`src/rtl/instr_line_buffer.sv`:
```
// Single-line instruction buffer in front of a word-wide backing memory.
// A hit returns the word combinationally; an aligned miss refills the whole line in order.
module instr_line_buffer #(
    parameter int unsigned LINE_WORDS = 4
) (
    input  logic        clk,
    input  logic        rstn,
    input  logic [31:0] instr_addr_i,
    input  logic        flush_i,
    output logic [31:0] instr_o,
    output logic        instr_valid_o,
    output logic        misalign_o,
    output logic        mem_req_o,
    output logic [31:0] mem_addr_o,
    input  logic        mem_gnt_i,
    input  logic [31:0] mem_rdata_i
);

    localparam int unsigned OFF_W = $clog2(LINE_WORDS);
    localparam int unsigned TAG_W = 30 - OFF_W;
    localparam logic [31:0] NOP   = 32'h0000_0013;

    typedef enum logic {
        IDLE,
        FILL
    } state_e;

    state_e             state_q, state_d;
    logic               line_valid_q, line_valid_d;
    logic               flush_pend_q, flush_pend_d;
    logic [OFF_W-1:0]   cnt_q, cnt_d;
    logic [TAG_W-1:0]   tag_q, tag_d;
    logic [TAG_W-1:0]   fill_tag_q, fill_tag_d;
    logic [31:0]        data_q [LINE_WORDS];
    logic               data_we;

    logic [TAG_W-1:0]   addr_tag;
    logic [OFF_W-1:0]   addr_off;
    logic               hit;
    logic               last_word;

    assign addr_tag   = instr_addr_i[31:OFF_W+2];
    assign addr_off   = instr_addr_i[OFF_W+1:2];
    assign misalign_o = (instr_addr_i[1:0] != 2'b00);
    assign hit        = line_valid_q && (tag_q == addr_tag) && !misalign_o;
    assign last_word  = (cnt_q == OFF_W'(LINE_WORDS - 1));

    // Outputs depend only on registered line state, never on the memory response.
    assign instr_valid_o = hit;
    assign instr_o       = hit ? data_q[addr_off] : NOP;

    always_ff @(posedge clk) begin
        if (!rstn) begin
            state_q      <= IDLE;
            line_valid_q <= 1'b0;
            flush_pend_q <= 1'b0;
            cnt_q        <= '0;
            tag_q        <= '0;
            fill_tag_q   <= '0;
        end else begin
            state_q      <= state_d;
            line_valid_q <= line_valid_d;
            flush_pend_q <= flush_pend_d;
            cnt_q        <= cnt_d;
            tag_q        <= tag_d;
            fill_tag_q   <= fill_tag_d;
        end
    end

    always_ff @(posedge clk) begin
        if (!rstn) begin
            for (int unsigned i = 0; i < LINE_WORDS; i++) begin
                data_q[i] <= '0;
            end
        end else if (data_we) begin
            data_q[cnt_q] <= mem_rdata_i;
        end
    end

    always_comb begin
        state_d      = state_q;
        line_valid_d = line_valid_q;
        flush_pend_d = flush_pend_q;
        cnt_d        = cnt_q;
        tag_d        = tag_q;
        fill_tag_d   = fill_tag_q;
        data_we      = 1'b0;
        mem_req_o    = 1'b0;
        mem_addr_o   = '0;

        unique case (state_q)
            IDLE: begin
                if (flush_i) begin
                    line_valid_d = 1'b0;
                end
                if (!hit && !misalign_o) begin
                    state_d      = FILL;
                    fill_tag_d   = addr_tag;
                    cnt_d        = '0;
                    line_valid_d = 1'b0;
                end
            end
            FILL: begin
                mem_req_o  = 1'b1;
                mem_addr_o = {fill_tag_q, cnt_q, 2'b00};
                if (flush_i) begin
                    flush_pend_d = 1'b1;
                end
                if (mem_gnt_i) begin
                    data_we = 1'b1;
                    cnt_d   = cnt_q + 1'b1;
                    if (last_word) begin
                        // A flush arriving on the final grant still poisons the line.
                        state_d      = IDLE;
                        tag_d        = fill_tag_q;
                        line_valid_d = !(flush_pend_q || flush_i);
                        flush_pend_d = 1'b0;
                    end
                end
            end
            default: state_d = IDLE;
        endcase
    end

endmodule

```
`config.mk`:
```
export PLATFORM = ihp-sg13g2
export DESIGN_NAME = instr_line_buffer
export DESIGN_NICKNAME = d
export VERILOG_FILES = /design/src/rtl/instr_line_buffer.sv
export SDC_FILE = /design/constraint.sdc
export NUM_CORES = 1
export LEC_CHECK = 0
export ABC_CLOCK_PERIOD_IN_PS = 1700
export BUFFER_PORTS_ARGS = -buffer_cell sg13g2_buf_2
export CORE_MARGIN = 20
export CORE_UTILIZATION = 58
export CTS_CLUSTER_DIAMETER = 100
export DETAILED_ROUTE_END_ITERATION = 8
export HOLD_SLACK_MARGIN = 0.05
export PLACE_DENSITY_LB_ADDON = 0.2
export REMOVE_ABC_BUFFERS = 1
export SYNTH_ARGS = -nofsm -noshare
export SYNTH_HDL_FRONTEND = slang
export SYNTH_SLANG_ARGS = --single-unit
export TNS_END_PERCENT = 50
```
`constraint.sdc`:
```
create_clock -name clk -period 1.7 [get_ports clk]
set_input_delay 0.34 -clock clk [delete_from_list [all_inputs] [get_ports clk]]
set_output_delay 0.34 -clock clk [all_outputs]
set_load 0.005 [all_outputs]
```
==> metrics.csv, run 1 <==
stage,metric,value,unit
timing,max-fanout violation count,1,
timing,Final Hold Vio Count,0,
power,pwr dens,481,mW/mm2
final_layout,Ant. Diodes,0,
worst_setup_path,worst-path cell chain,xnor2_1 -> nand4_1 -> nor4_2 -> nand2_2 -> buf_8 -> buf_16 -> nor2b_1 -> buf_2,
placed_design,placed cells,1304,
die,die height,213,um
clocking,worst skew pair latency,370,ps
final_layout,Layout Nets,1430,
worst_hold_path,worst hold path type,primary input to register,
logic_synthesis,Synth Instances,924,
final_layout,share of layout cells above drive strength 1,18.6,%
timing,RSZ-0062 raised after global routing,true,
clocking,CTS buffer count,49,
logic_synthesis,Mapped Area,0.0175,mm2
worst_setup_path,WP data required,1360,ps
power,sequential power share,56.9,%
grt,antenna violations before repair,0,
grt,vias in the first global route,7696,
die,Die X,213,um
logic_synthesis,mux share of post-synthesis cell area,16.1,%
run,Max Cap Viol,0,
timing,final hold slack,151,ps
clocking,CTS Hold Bufs,0,
power,power share of the clock group,38.5,%
final_layout,post-route design area,0.0224,mm2
logic_synthesis,share of the synthesized area in the top cell type,53.0,%
routing,final WL,32.8,mm
worst_setup_path,critical path peak fanout,8,
logic_synthesis,Synth area leaders,"dfrbpq_1 (53%), mux2_1 (9.1%), nand2_1 (8.1%), and2_1 (7.6%), mux4_1 (7.0%)",
routing,DRT iter0 DRCs,255,
die,Rows,45,
timing,# setup viols final,33,
final_layout,Synth-to-Final Area Change,28.5,%
power,Tot Pwr,0.0108,W
clocking,CTS tree,done,
routing,vias,7231,
final_layout,"non-filler cells, final",1363,
die,starting density of the core,59.2,%
logic_synthesis,Most used DFF post-synth,dfrbpq_1,
grt,Total GRT Usage,9.79,%
clocking,Clock Path Buffers,3,
routing,Pre-antenna DRT Iters,4,
logic_synthesis,XOR/XNOR share of the synthesized area,2.33,%
worst_setup_path,worst path bufs/invs,3,
placed_design,"Cell Area, Placed",0.0207,mm2
timing,worst slew pin tran,251,ps
logic_synthesis,largest family of logic cells by synthesized area,simple AND/OR/NAND/NOR gates,
grt,"Remaining Overflow, GRT",0,
die,full die area,0.0456,mm2
die,IO Pins,135,
logic_synthesis,synth cell count leaders,"nand2_1 (196), dfrbpq_1 (189), and2_1 (147)",
worst_setup_path,r2r endpoint,fill_tag_q[8]$_SDFFE_PN0P_,
final_layout,fill count,1268,
timing,fin crit share,113,%
worst_setup_path,Worst Path Arrival,1570,ps
worst_setup_path,peak per-stage delay on the critical path,250,ps
outcome,status,"finished, violations left",
clocking,Clock Sinks,189,
power,maximum vdd drop,6700,uV
logic_synthesis,fraction of the mapped netlist area in simple logic gates,18.9,%
logic_synthesis,count of cell types in the netlist,27,
routing,WL/cell,24.1,um
clocking,Clock Tree Root,buf_8,
placed_design,Final Wtd Congestion,0.510,
worst_setup_path,FF-to-FF setup slack,150,ps
worst_setup_path,"delay-heaviest family, CP",simple AND/OR/NAND/NOR gates,
power,Sw Pwr,0.00164,W
die,Well Taps,0,
timing,Worst slew margin,90.0,%
clocking,H-Tree Depth,5,
placed_design,detailed placement HPWL,25.2,mm
logic_synthesis,"Seq/Total Area, Yosys",53.0,%
power,Gate power share,4.6,%
worst_setup_path,Critical Path Start Type,register,
power,Net Sw Frac,15.2,%
logic_synthesis,most common cell in the netlist,nand2_1,
routing,Avg Vias per Cell,5.31,
logic_synthesis,Synth Register Bits,189,
logic_synthesis,post-synthesis average cell area,18.9,um2
worst_setup_path,crit path kind,register to primary output,
worst_hold_path,Hold Crit Start,mem_rdata_i[28],
outcome,failing checks,"max-fanout violations, negative setup slack",
worst_setup_path,FF-to-FF path depth,9,
placed_design,PortBufs,132,
grt,first-pass GRT wire length,51.9,mm
timing,Setup Skew,4.79,ps
worst_setup_path,CP max stage cell,nor4_2,
logic_synthesis,Yosys warnings,1,
logic_synthesis,post-synthesis compound-gate area fraction,5.56,%
worst_setup_path,CP endpoint kind,primary output,
clocking,Clock transition at path regs,30,ps
routing,DRC,0,
power,P_leak,591,nW
logic_synthesis,Yosys top cell by area,dfrbpq_1,
worst_hold_path,worst hold path depth,3,
die,core footprint,0.0295,mm2
power,internal power,0.00915,W
grt,largest net degree at the start of global routing,17,
routing,DRT antenna net count,0,
timing,Slew Limit Fails,0,
timing,Fmax,523,MHz
timing,clock period minus worst slack,1910,ps
timing,Setup WS post-layout,-214,ps
worst_setup_path,reg2reg start,tag_q[1]$_SDFFE_PN0P_,
worst_hold_path,Hold EP,data_q[1][28]$_SDFFCE_PN0P_,
==> per-layer routing <==
metal | GRT usage [%] | routed length, um | vias to the layer above | part of all wire, %
Metal5 | 0 | 0 | - | 0
Metal1 | - | - | 3953 | -
Metal4 | 0.0979 | 430 | 0 | 1.3
Metal2 | 25.0 | 18300 | 3199 | 56
Metal3 | 15.2 | 14100 | 79 | 43
==> power groups by stage <==
| stage | combinational, W | sequential [W] | clock, W |
|---|---|---|---|
| 2_1_floorplan | 0.000226 | 0.00618 | 0 |
| 6_report | 0.000497 | 0.00614 | 0.00415 |
| 4_1_cts | 0.000486 | 0.00614 | 0.00418 |
| 5_1_grt | 0.000545 | 0.00614 | 0.00438 |
| 3_3_place_gp | 0.000474 | 0.00619 | 0 |
| 3_5_place_dp | 0.000480 | 0.00619 | 0 |
==> what timing repair did <==
item                       CTS  global route
setup buffers                8             6
pin swaps                   11             9
hold endpoints to repair     0             0
resized for setup           24            18
setup endpoints to repair   33            73
==> worst reg2reg max path: stages, from the launching register on <==
cell and delay, ps:
dfrbpq_2 190, xnor2_1 100, nand4_1 160, nor4_2 250, buf_1 120, buf_2 70
buf_1 90, a21oi_2 160, buf_2 140, mux2_1 150
==> sequential cells by signal, indices dropped and copies added, names as in the netlist <==
name,flops
line_valid_q,1
cnt_q,2
data_q,128
fill_tag_q,28
flush_pend_q,1
state_q,1
tag_q,28
==> cell usage in the layout, fill, tap and decap left out, drive strengths merged <==
cell type  count
tielo          2
nand4          7
nor3           3
mux4          32
xnor2         28
mux2          88
a21o           1
tiehi        189
dfrbpq       189
inv            9
nand3          6
nor2           3
buf          321
and2         147
nand2        197
or2            3
nor4           2
a21oi          6
nor2b         30
o21ai         99
nand3b         1
==> per-stage QoR <==
step / setup slack, ps / TNS [ps] / util (%)
after CTS: -259 / -10790 / 75.8
after detailed placement: -105 / -2030 / 70.1
after floorplan: -1380 / -157480 / -
after global routing: -322 / -9860 / 76.1
after global placement: -98.0 / -2010 / 70.1
final: -214 / -5990 / 76.1
==> cell families (layout without fill, tap and decap cells) <==
group,Yosys count,after routing
xor gates and xnor gates,28,28
and+or+nand+nor,399,399
buffers and inverters,80,330
muxes,120,120
AOI/OAI and AO/OA,106,106
DFF,189,189
other,2,191
==> layout make-up <==
class	instances	area (um2)	share of cell area [%]
Sequential cell	189	9280	41.3
Multi-Input combinational cell	653	7550	33.6
Timing Repair Buffer	272	2670	11.9
Clock buffer	49	1500	6.71
Tie cell	191	1390	6.18
Inverter	6	32.7	0.146
Clock inverter	3	16.3	0.0728
==> how the worst max path moves through the flow <==
stage,startpoint,end,depth (start not counted)
5_1_grt,tag_q[3]$_SDFFE_PN0P_,instr_o[5],9
4_1_cts,tag_q[15]$_SDFFE_PN0P_,instr_o[3],9
2_1_floorplan,state_q$_SDFF_PN0_,data_q[3][0]$_DFFE_PP_,4
3_3_place_gp,instr_addr_i[16],instr_o[19],9
6_report,tag_q[1]$_SDFFE_PN0P_,instr_o[31],8
3_5_place_dp,instr_addr_i[16],instr_o[11],10
No activity file was read; power rests on OpenSTA's default activity.
==> inputs of run 2 (changes only) <==
- ABC_CLOCK_PERIOD_IN_PS: 1700 -> 1900
- clock period: 1.7 -> 1.9 ns (I/O delays scaled with it)
==> metrics.csv, run 2 (same netlist as run 1, synthesis figures left out) <==
stage,metric,value,unit
outcome,status,"finished, violations left",
outcome,failing checks,"max-fanout violations, negative setup slack",
worst_setup_path,Critical Path Start Type,register,
timing,Final Hold Vio Count,0,
grt,antenna violations before repair,0,
final_layout,fill count,1303,
timing,Worst slew margin,89.6,%
die,starting density of the core,59.2,%
die,full die area,0.0456,mm2
routing,Pre-antenna DRT Iters,4,
timing,worst slew pin tran,260,ps
timing,Setup WS post-layout,-67.1,ps
timing,# setup viols final,31,
grt,Total GRT Usage,9.61,%
final_layout,most frequent cells in the layout,"nand2_1 (196), tiehi (189), dfrbpq_1 (185), and2_1 (147), buf_2 (144)",
placed_design,detailed placement HPWL,25.0,mm
worst_setup_path,critical path peak fanout,8,
die,Well Taps,0,
die,Rows,45,
placed_design,Place WS,-38.5,ps
timing,max-fanout violation count,1,
final_layout,Ant. Diodes,0,
final_layout,FF/Latch Area,0.00927,mm2
timing,clock period minus worst slack,1970,ps
routing,vias,6986,
routing,final WL,32.4,mm
grt,first-pass GRT wire length,50.4,mm
final_layout,Synth-to-Final Area Change,26.3,%
grt,largest net degree at the start of global routing,17,
clocking,CTS buffer count,49,
worst_hold_path,worst hold path type,primary input to register,
worst_setup_path,Worst Path Arrival,1590,ps
grt,vias in the first global route,7483,
routing,DRC,0,
clocking,H-Tree Depth,5,
routing,DRT iter0 DRCs,218,
placed_design,PortBufs,132,
die,die height,213,um
power,Tot Pwr,0.00963,W
final_layout,Layout Nets,1410,
timing,Setup Skew,4.59,ps
timing,fin crit share,104,%
die,IO Pins,135,
final_layout,"most common cell after layout, fill and taps aside",nand2_1,
grt,"Remaining Overflow, GRT",0,
die,core footprint,0.0295,mm2
clocking,Clock transition at path regs,30,ps
final_layout,"Most flops, register",data_q,
final_layout,max FFs per register,128,
worst_setup_path,WP data required,1520,ps
final_layout,final design utilization,74.8,%
clocking,Clock Sinks,189,
placed_design,Final Wtd Congestion,0.511,
clocking,Clock Path Buffers,3,
routing,Avg Vias per Cell,5.20,
worst_setup_path,CP endpoint kind,primary output,
worst_setup_path,FF-to-FF path depth,9,
power,P_leak,605,nW
power,maximum vdd drop,12000,uV
power,pwr dens,437,mW/mm2
worst_setup_path,crit path kind,register to primary output,
final_layout,Multi-input gate area,0.00754,mm2
final_layout,Top Registers,"data_q (128), fill_tag_q (28), tag_q (28)",
routing,DRT antenna net count,0,
worst_hold_path,worst hold path depth,3,
clocking,Clock Tree Root,buf_8,
die,Die X,213,um
placed_design,placed cells,1286,
run,Max Cap Viol,0,
final_layout,share of layout cells above drive strength 1,16.8,%
clocking,CTS Hold Bufs,0,
timing,Fmax,508,MHz
clocking,worst skew pair latency,370,ps
routing,WL/cell,24.1,um
final_layout,"non-filler cells, final",1343,
timing,RSZ-0062 raised after global routing,true,
timing,Slew Limit Fails,0,
clocking,CTS tree,done,
-- run 2: cell count changes in the layout (fill, tap and decap cells not counted), sizes merged --
cell  before  now
buf      321  301
-- run 2: power by group --
group | switching (W) | internal, W | total [W]
Clock | 0.00122 | 0.00250 | 0.00372
Combinational | 0.000218 | 0.000204 | 0.000422
Sequential | 0.0000246 | 0.00547 | 0.00549
-- run 2: final cells by class --
type | instances | area share, %
Inverter | 6 | 0.148
Timing Repair Buffer | 252 | 10.5
Tie cell | 191 | 6.29
Clock inverter | 3 | 0.0741
Multi-Input combinational cell | 653 | 34.2
Clock buffer | 49 | 6.82
Sequential cell | 189 | 42.0
-- run 2: worst paths after layout --
check                                                    to                 startpoint  slack, ps
worst max-delay path                             instr_o[1]     tag_q[24]$_SDFFE_PN0P_        -70
worst min-delay path            data_q[1][27]$_SDFFCE_PN0P_            mem_rdata_i[27]        190
worst max register to register  data_q[1][20]$_SDFFCE_PN0P_         state_q$_SDFF_PN0_        260
worst min register to register    flush_pend_q$_SDFFE_PN0P_  flush_pend_q$_SDFFE_PN0P_        280
-- run 2: critical path: stages (launching register included) --
cell	delay [ps]
dfrbpq_1	190
xnor2_1	100
nand4_1	170
nor4_2	260
nand2_2	110
buf_8	120
buf_16	90
or2_1	100
buf_2	80
-- run 2: metal layers --
| metal | routed length [um] | global-route usage (%) | share of wire, % | up-vias |
|---|---|---|---|---|
| Metal4 | 367 | 0 | 1.1 | 2 |
| Metal3 | 13900 | 14.8 | 43 | 63 |
| Metal5 | 3 | 0 | 0.0093 | - |
| Metal1 | - | - | - | 3915 |
| Metal2 | 18100 | 24.8 | 56 | 3006 |
-- run 2: timing repair --
| action | 4_1_cts | 5_1_grt |
|---|---|---|
| gates cloned | 0 | 0 |
| setup endpoints to repair | 33 | 33 |
| resized for setup | 13 | 9 |
| setup buffers | 3 | 2 |
| pin swaps | 4 | 3 |
-- run 2: stage by stage --
stage / cell area (um2) / hold slack (ps) / TNS [ps]
finish: 22000 / 186 / -817
global route: 22000 / 162 / -4510
CTS: 22000 / 164 / -3060
detailed placement: 20400 / 275 / -122
global placement: 20400 / 273 / -15.1
floorplan: 18200 / 262 / -129530
==> inputs of run 3 (changes only) <==
- CELL_PAD_IN_SITES_DETAIL_PLACEMENT: unset -> 1
- CELL_PAD_IN_SITES_GLOBAL_PLACEMENT: unset -> 2
- CORE_UTILIZATION: 58 -> 40
==> metrics.csv, run 3 (same netlist as run 1, synthesis figures left out) <==
stage,metric,value,unit
worst_setup_path,worst-path cell chain,xnor2_1 -> nand4_1 -> nor4_2 -> buf_2 -> nand2_2 -> buf_8 -> buf_4 -> nor2b_2 -> buf_2,
clocking,CTS tree,done,
routing,final WL,35.6,mm
final_layout,Layout Nets,1418,
clocking,Clock Tree Root,buf_8,
timing,RSZ-0062 raised after global routing,true,
worst_setup_path,FF-to-FF setup slack,320,ps
routing,DRT antenna net count,0,
power,pwr dens,434,mW/mm2
power,P_leak,1280,nW
routing,wl on Metal2,19.8,mm
timing,Final Hold Vio Count,0,
final_layout,Synth-to-Final Area Change,27.8,%
worst_setup_path,Worst Path Arrival,1620,ps
timing,Setup WS post-layout,-96.3,ps
placed_design,detailed placement HPWL,27.7,mm
placed_design,PortBufs,132,
worst_setup_path,CP max stage cell,dfrbpq_2,
grt,Total GRT Usage,7.63,%
clocking,Clock Path Buffers,3,
grt,largest net degree at the start of global routing,17,
worst_setup_path,worst path bufs/invs,4,
outcome,failing checks,"max-fanout violations, negative setup slack",
run,Max Cap Viol,0,
timing,final hold slack,189,ps
timing,Slew Limit Fails,0,
die,core footprint,0.0425,mm2
clocking,Clock Sinks,189,
grt,antenna violations before repair,0,
timing,fin crit share,105,%
timing,max-fanout violation count,1,
worst_setup_path,"delay-heaviest family, CP",simple AND/OR/NAND/NOR gates,
final_layout,"Most flops, register",data_q,
clocking,CTS Hold Bufs,0,
worst_setup_path,peak per-stage delay on the critical path,190,ps
final_layout,fill count,2804,
die,IO Pins,135,
worst_setup_path,WP data required,1520,ps
timing,total negative slack,-1520,ps
timing,# setup viols final,29,
worst_setup_path,CP endpoint kind,primary output,
outcome,status,"finished, violations left",
grt,vias in the first global route,7777,
worst_hold_path,Hold EP,data_q[0][12]$_SDFFCE_PN0P_,
routing,DRC,0,
power,maximum vdd drop,7310,uV
final_layout,Ant. Diodes,0,
final_layout,share of layout cells above drive strength 1,18.9,%
clocking,Clock transition at path regs,30,ps
routing,Pre-antenna DRT Iters,4,
die,Rows,54,
grt,"Remaining Overflow, GRT",0,
worst_setup_path,FF-to-FF path depth,7,
worst_hold_path,Hold Crit Start,mem_rdata_i[12],
clocking,worst skew pair latency,370,ps
timing,clock period minus worst slack,2000,ps
placed_design,Final Wtd Congestion,0.509,
final_layout,Top Registers,"data_q (128), fill_tag_q (28), tag_q (28)",
timing,Worst slew margin,83.5,%
routing,vias,6921,
die,Well Taps,0,
die,die height,249,um
worst_hold_path,worst hold path depth,3,
routing,Metal4 wire len,134,um
die,full die area,0.0620,mm2
worst_setup_path,Critical Path Start Type,register,
timing,Setup Skew,4.51,ps
worst_setup_path,critical path peak fanout,8,
final_layout,"most common cell after layout, fill and taps aside",nand2_1,
grt,first-pass GRT wire length,54.9,mm
final_layout,most frequent cells in the layout,"nand2_1 (196), tiehi (189), dfrbpq_1 (181), buf_2 (151), and2_1 (147)",
worst_setup_path,r2r endpoint,data_q[0][2]$_SDFFCE_PN0P_,
routing,Avg Vias per Cell,5.12,
timing,Fmax,501,MHz
routing,DRT iter0 DRCs,245,
worst_hold_path,worst hold path type,primary input to register,
worst_setup_path,CP dominant cell by count,buf_2,
worst_setup_path,reg2reg start,state_q$_SDFF_PN0_,
routing,Metal3 WL post-DR,15.6,mm
die,Die X,249,um
routing,WL/cell,26.4,um
clocking,CTS buffer count,49,
die,starting density of the core,41.1,%
timing,worst slew pin tran,414,ps
final_layout,max FFs per register,128,
clocking,H-Tree Depth,5,
power,Tot Pwr,0.00968,W
worst_setup_path,crit path kind,register to primary output,
## run 3: per-stage QoR
step / area [um2] / std cells / setup WS [ps] / utilization [%]
2_1_floorplan: 18200 / 1039 / -1180 / -
3_3_place_gp: 20500 / 1288 / 0.131 / 48.2
3_5_place_dp: 20500 / 1288 / -22.6 / 48.2
4_1_cts: 22200 / 1344 / -138 / 52.1
5_1_grt: 22300 / 1351 / -242 / 52.5
6_report: 22300 / 1351 / -96.3 / 52.5
## run 3: per-layer routing
metal	global-route usage [%]	up-vias	share of wire, %
Metal2	19.2	2989	56
Metal1	-	3922	-
Metal4	0	0	0.38
Metal5	0	-	0
Metal3	12.1	10	44
## run 3: how the worst max path moves through the flow
stage,start,endpoint,slack (ps),cells after the start
after floorplan,state_q$_SDFF_PN0_,data_q[3][0]$_DFFE_PP_,-1180,4
after global placement,instr_addr_i[28],instr_o[1],0.1,9
after detailed placement,instr_addr_i[28],instr_o[1],-20,9
after CTS,tag_q[24]$_SDFFE_PN0P_,instr_o[1],-140,9
after global routing,tag_q[24]$_SDFFE_PN0P_,instr_o[1],-240,9
final,tag_q[24]$_SDFFE_PN0P_,instr_o[13],-100,9
## run 3: cell type report
type                       instances  area [um2]  area share, %
timing repair buffer             260        2530           11.3
multi-input combinational        653        7560           33.9
inverter                           6        32.7          0.146
tie                              191        1390           6.21
clock inverter                     3        16.3         0.0732
clock buffer                      49        1500           6.74
sequential                       189        9270           41.6
## run 3: report_power, final
part | total (W) | internal, W | switching [W]
sequential | 0.00549 | 0.00546 | 0.0000251
clock | 0.00376 | 0.00250 | 0.00126
combinational | 0.000432 | 0.000210 | 0.000222
## run 3: what timing repair did
action | 4_1_cts | 5_1_grt
setup buffers | 4 | 7
hold endpoints to repair | 0 | 0
pin swaps | 7 | 2
resized for setup | 16 | 23
endpoints found under the setup margin | 39 | 39
## run 3: worst min-delay path, stage by stage
cell,delay (ps)
buf_2,70
nand2_1,40
o21ai_1,40
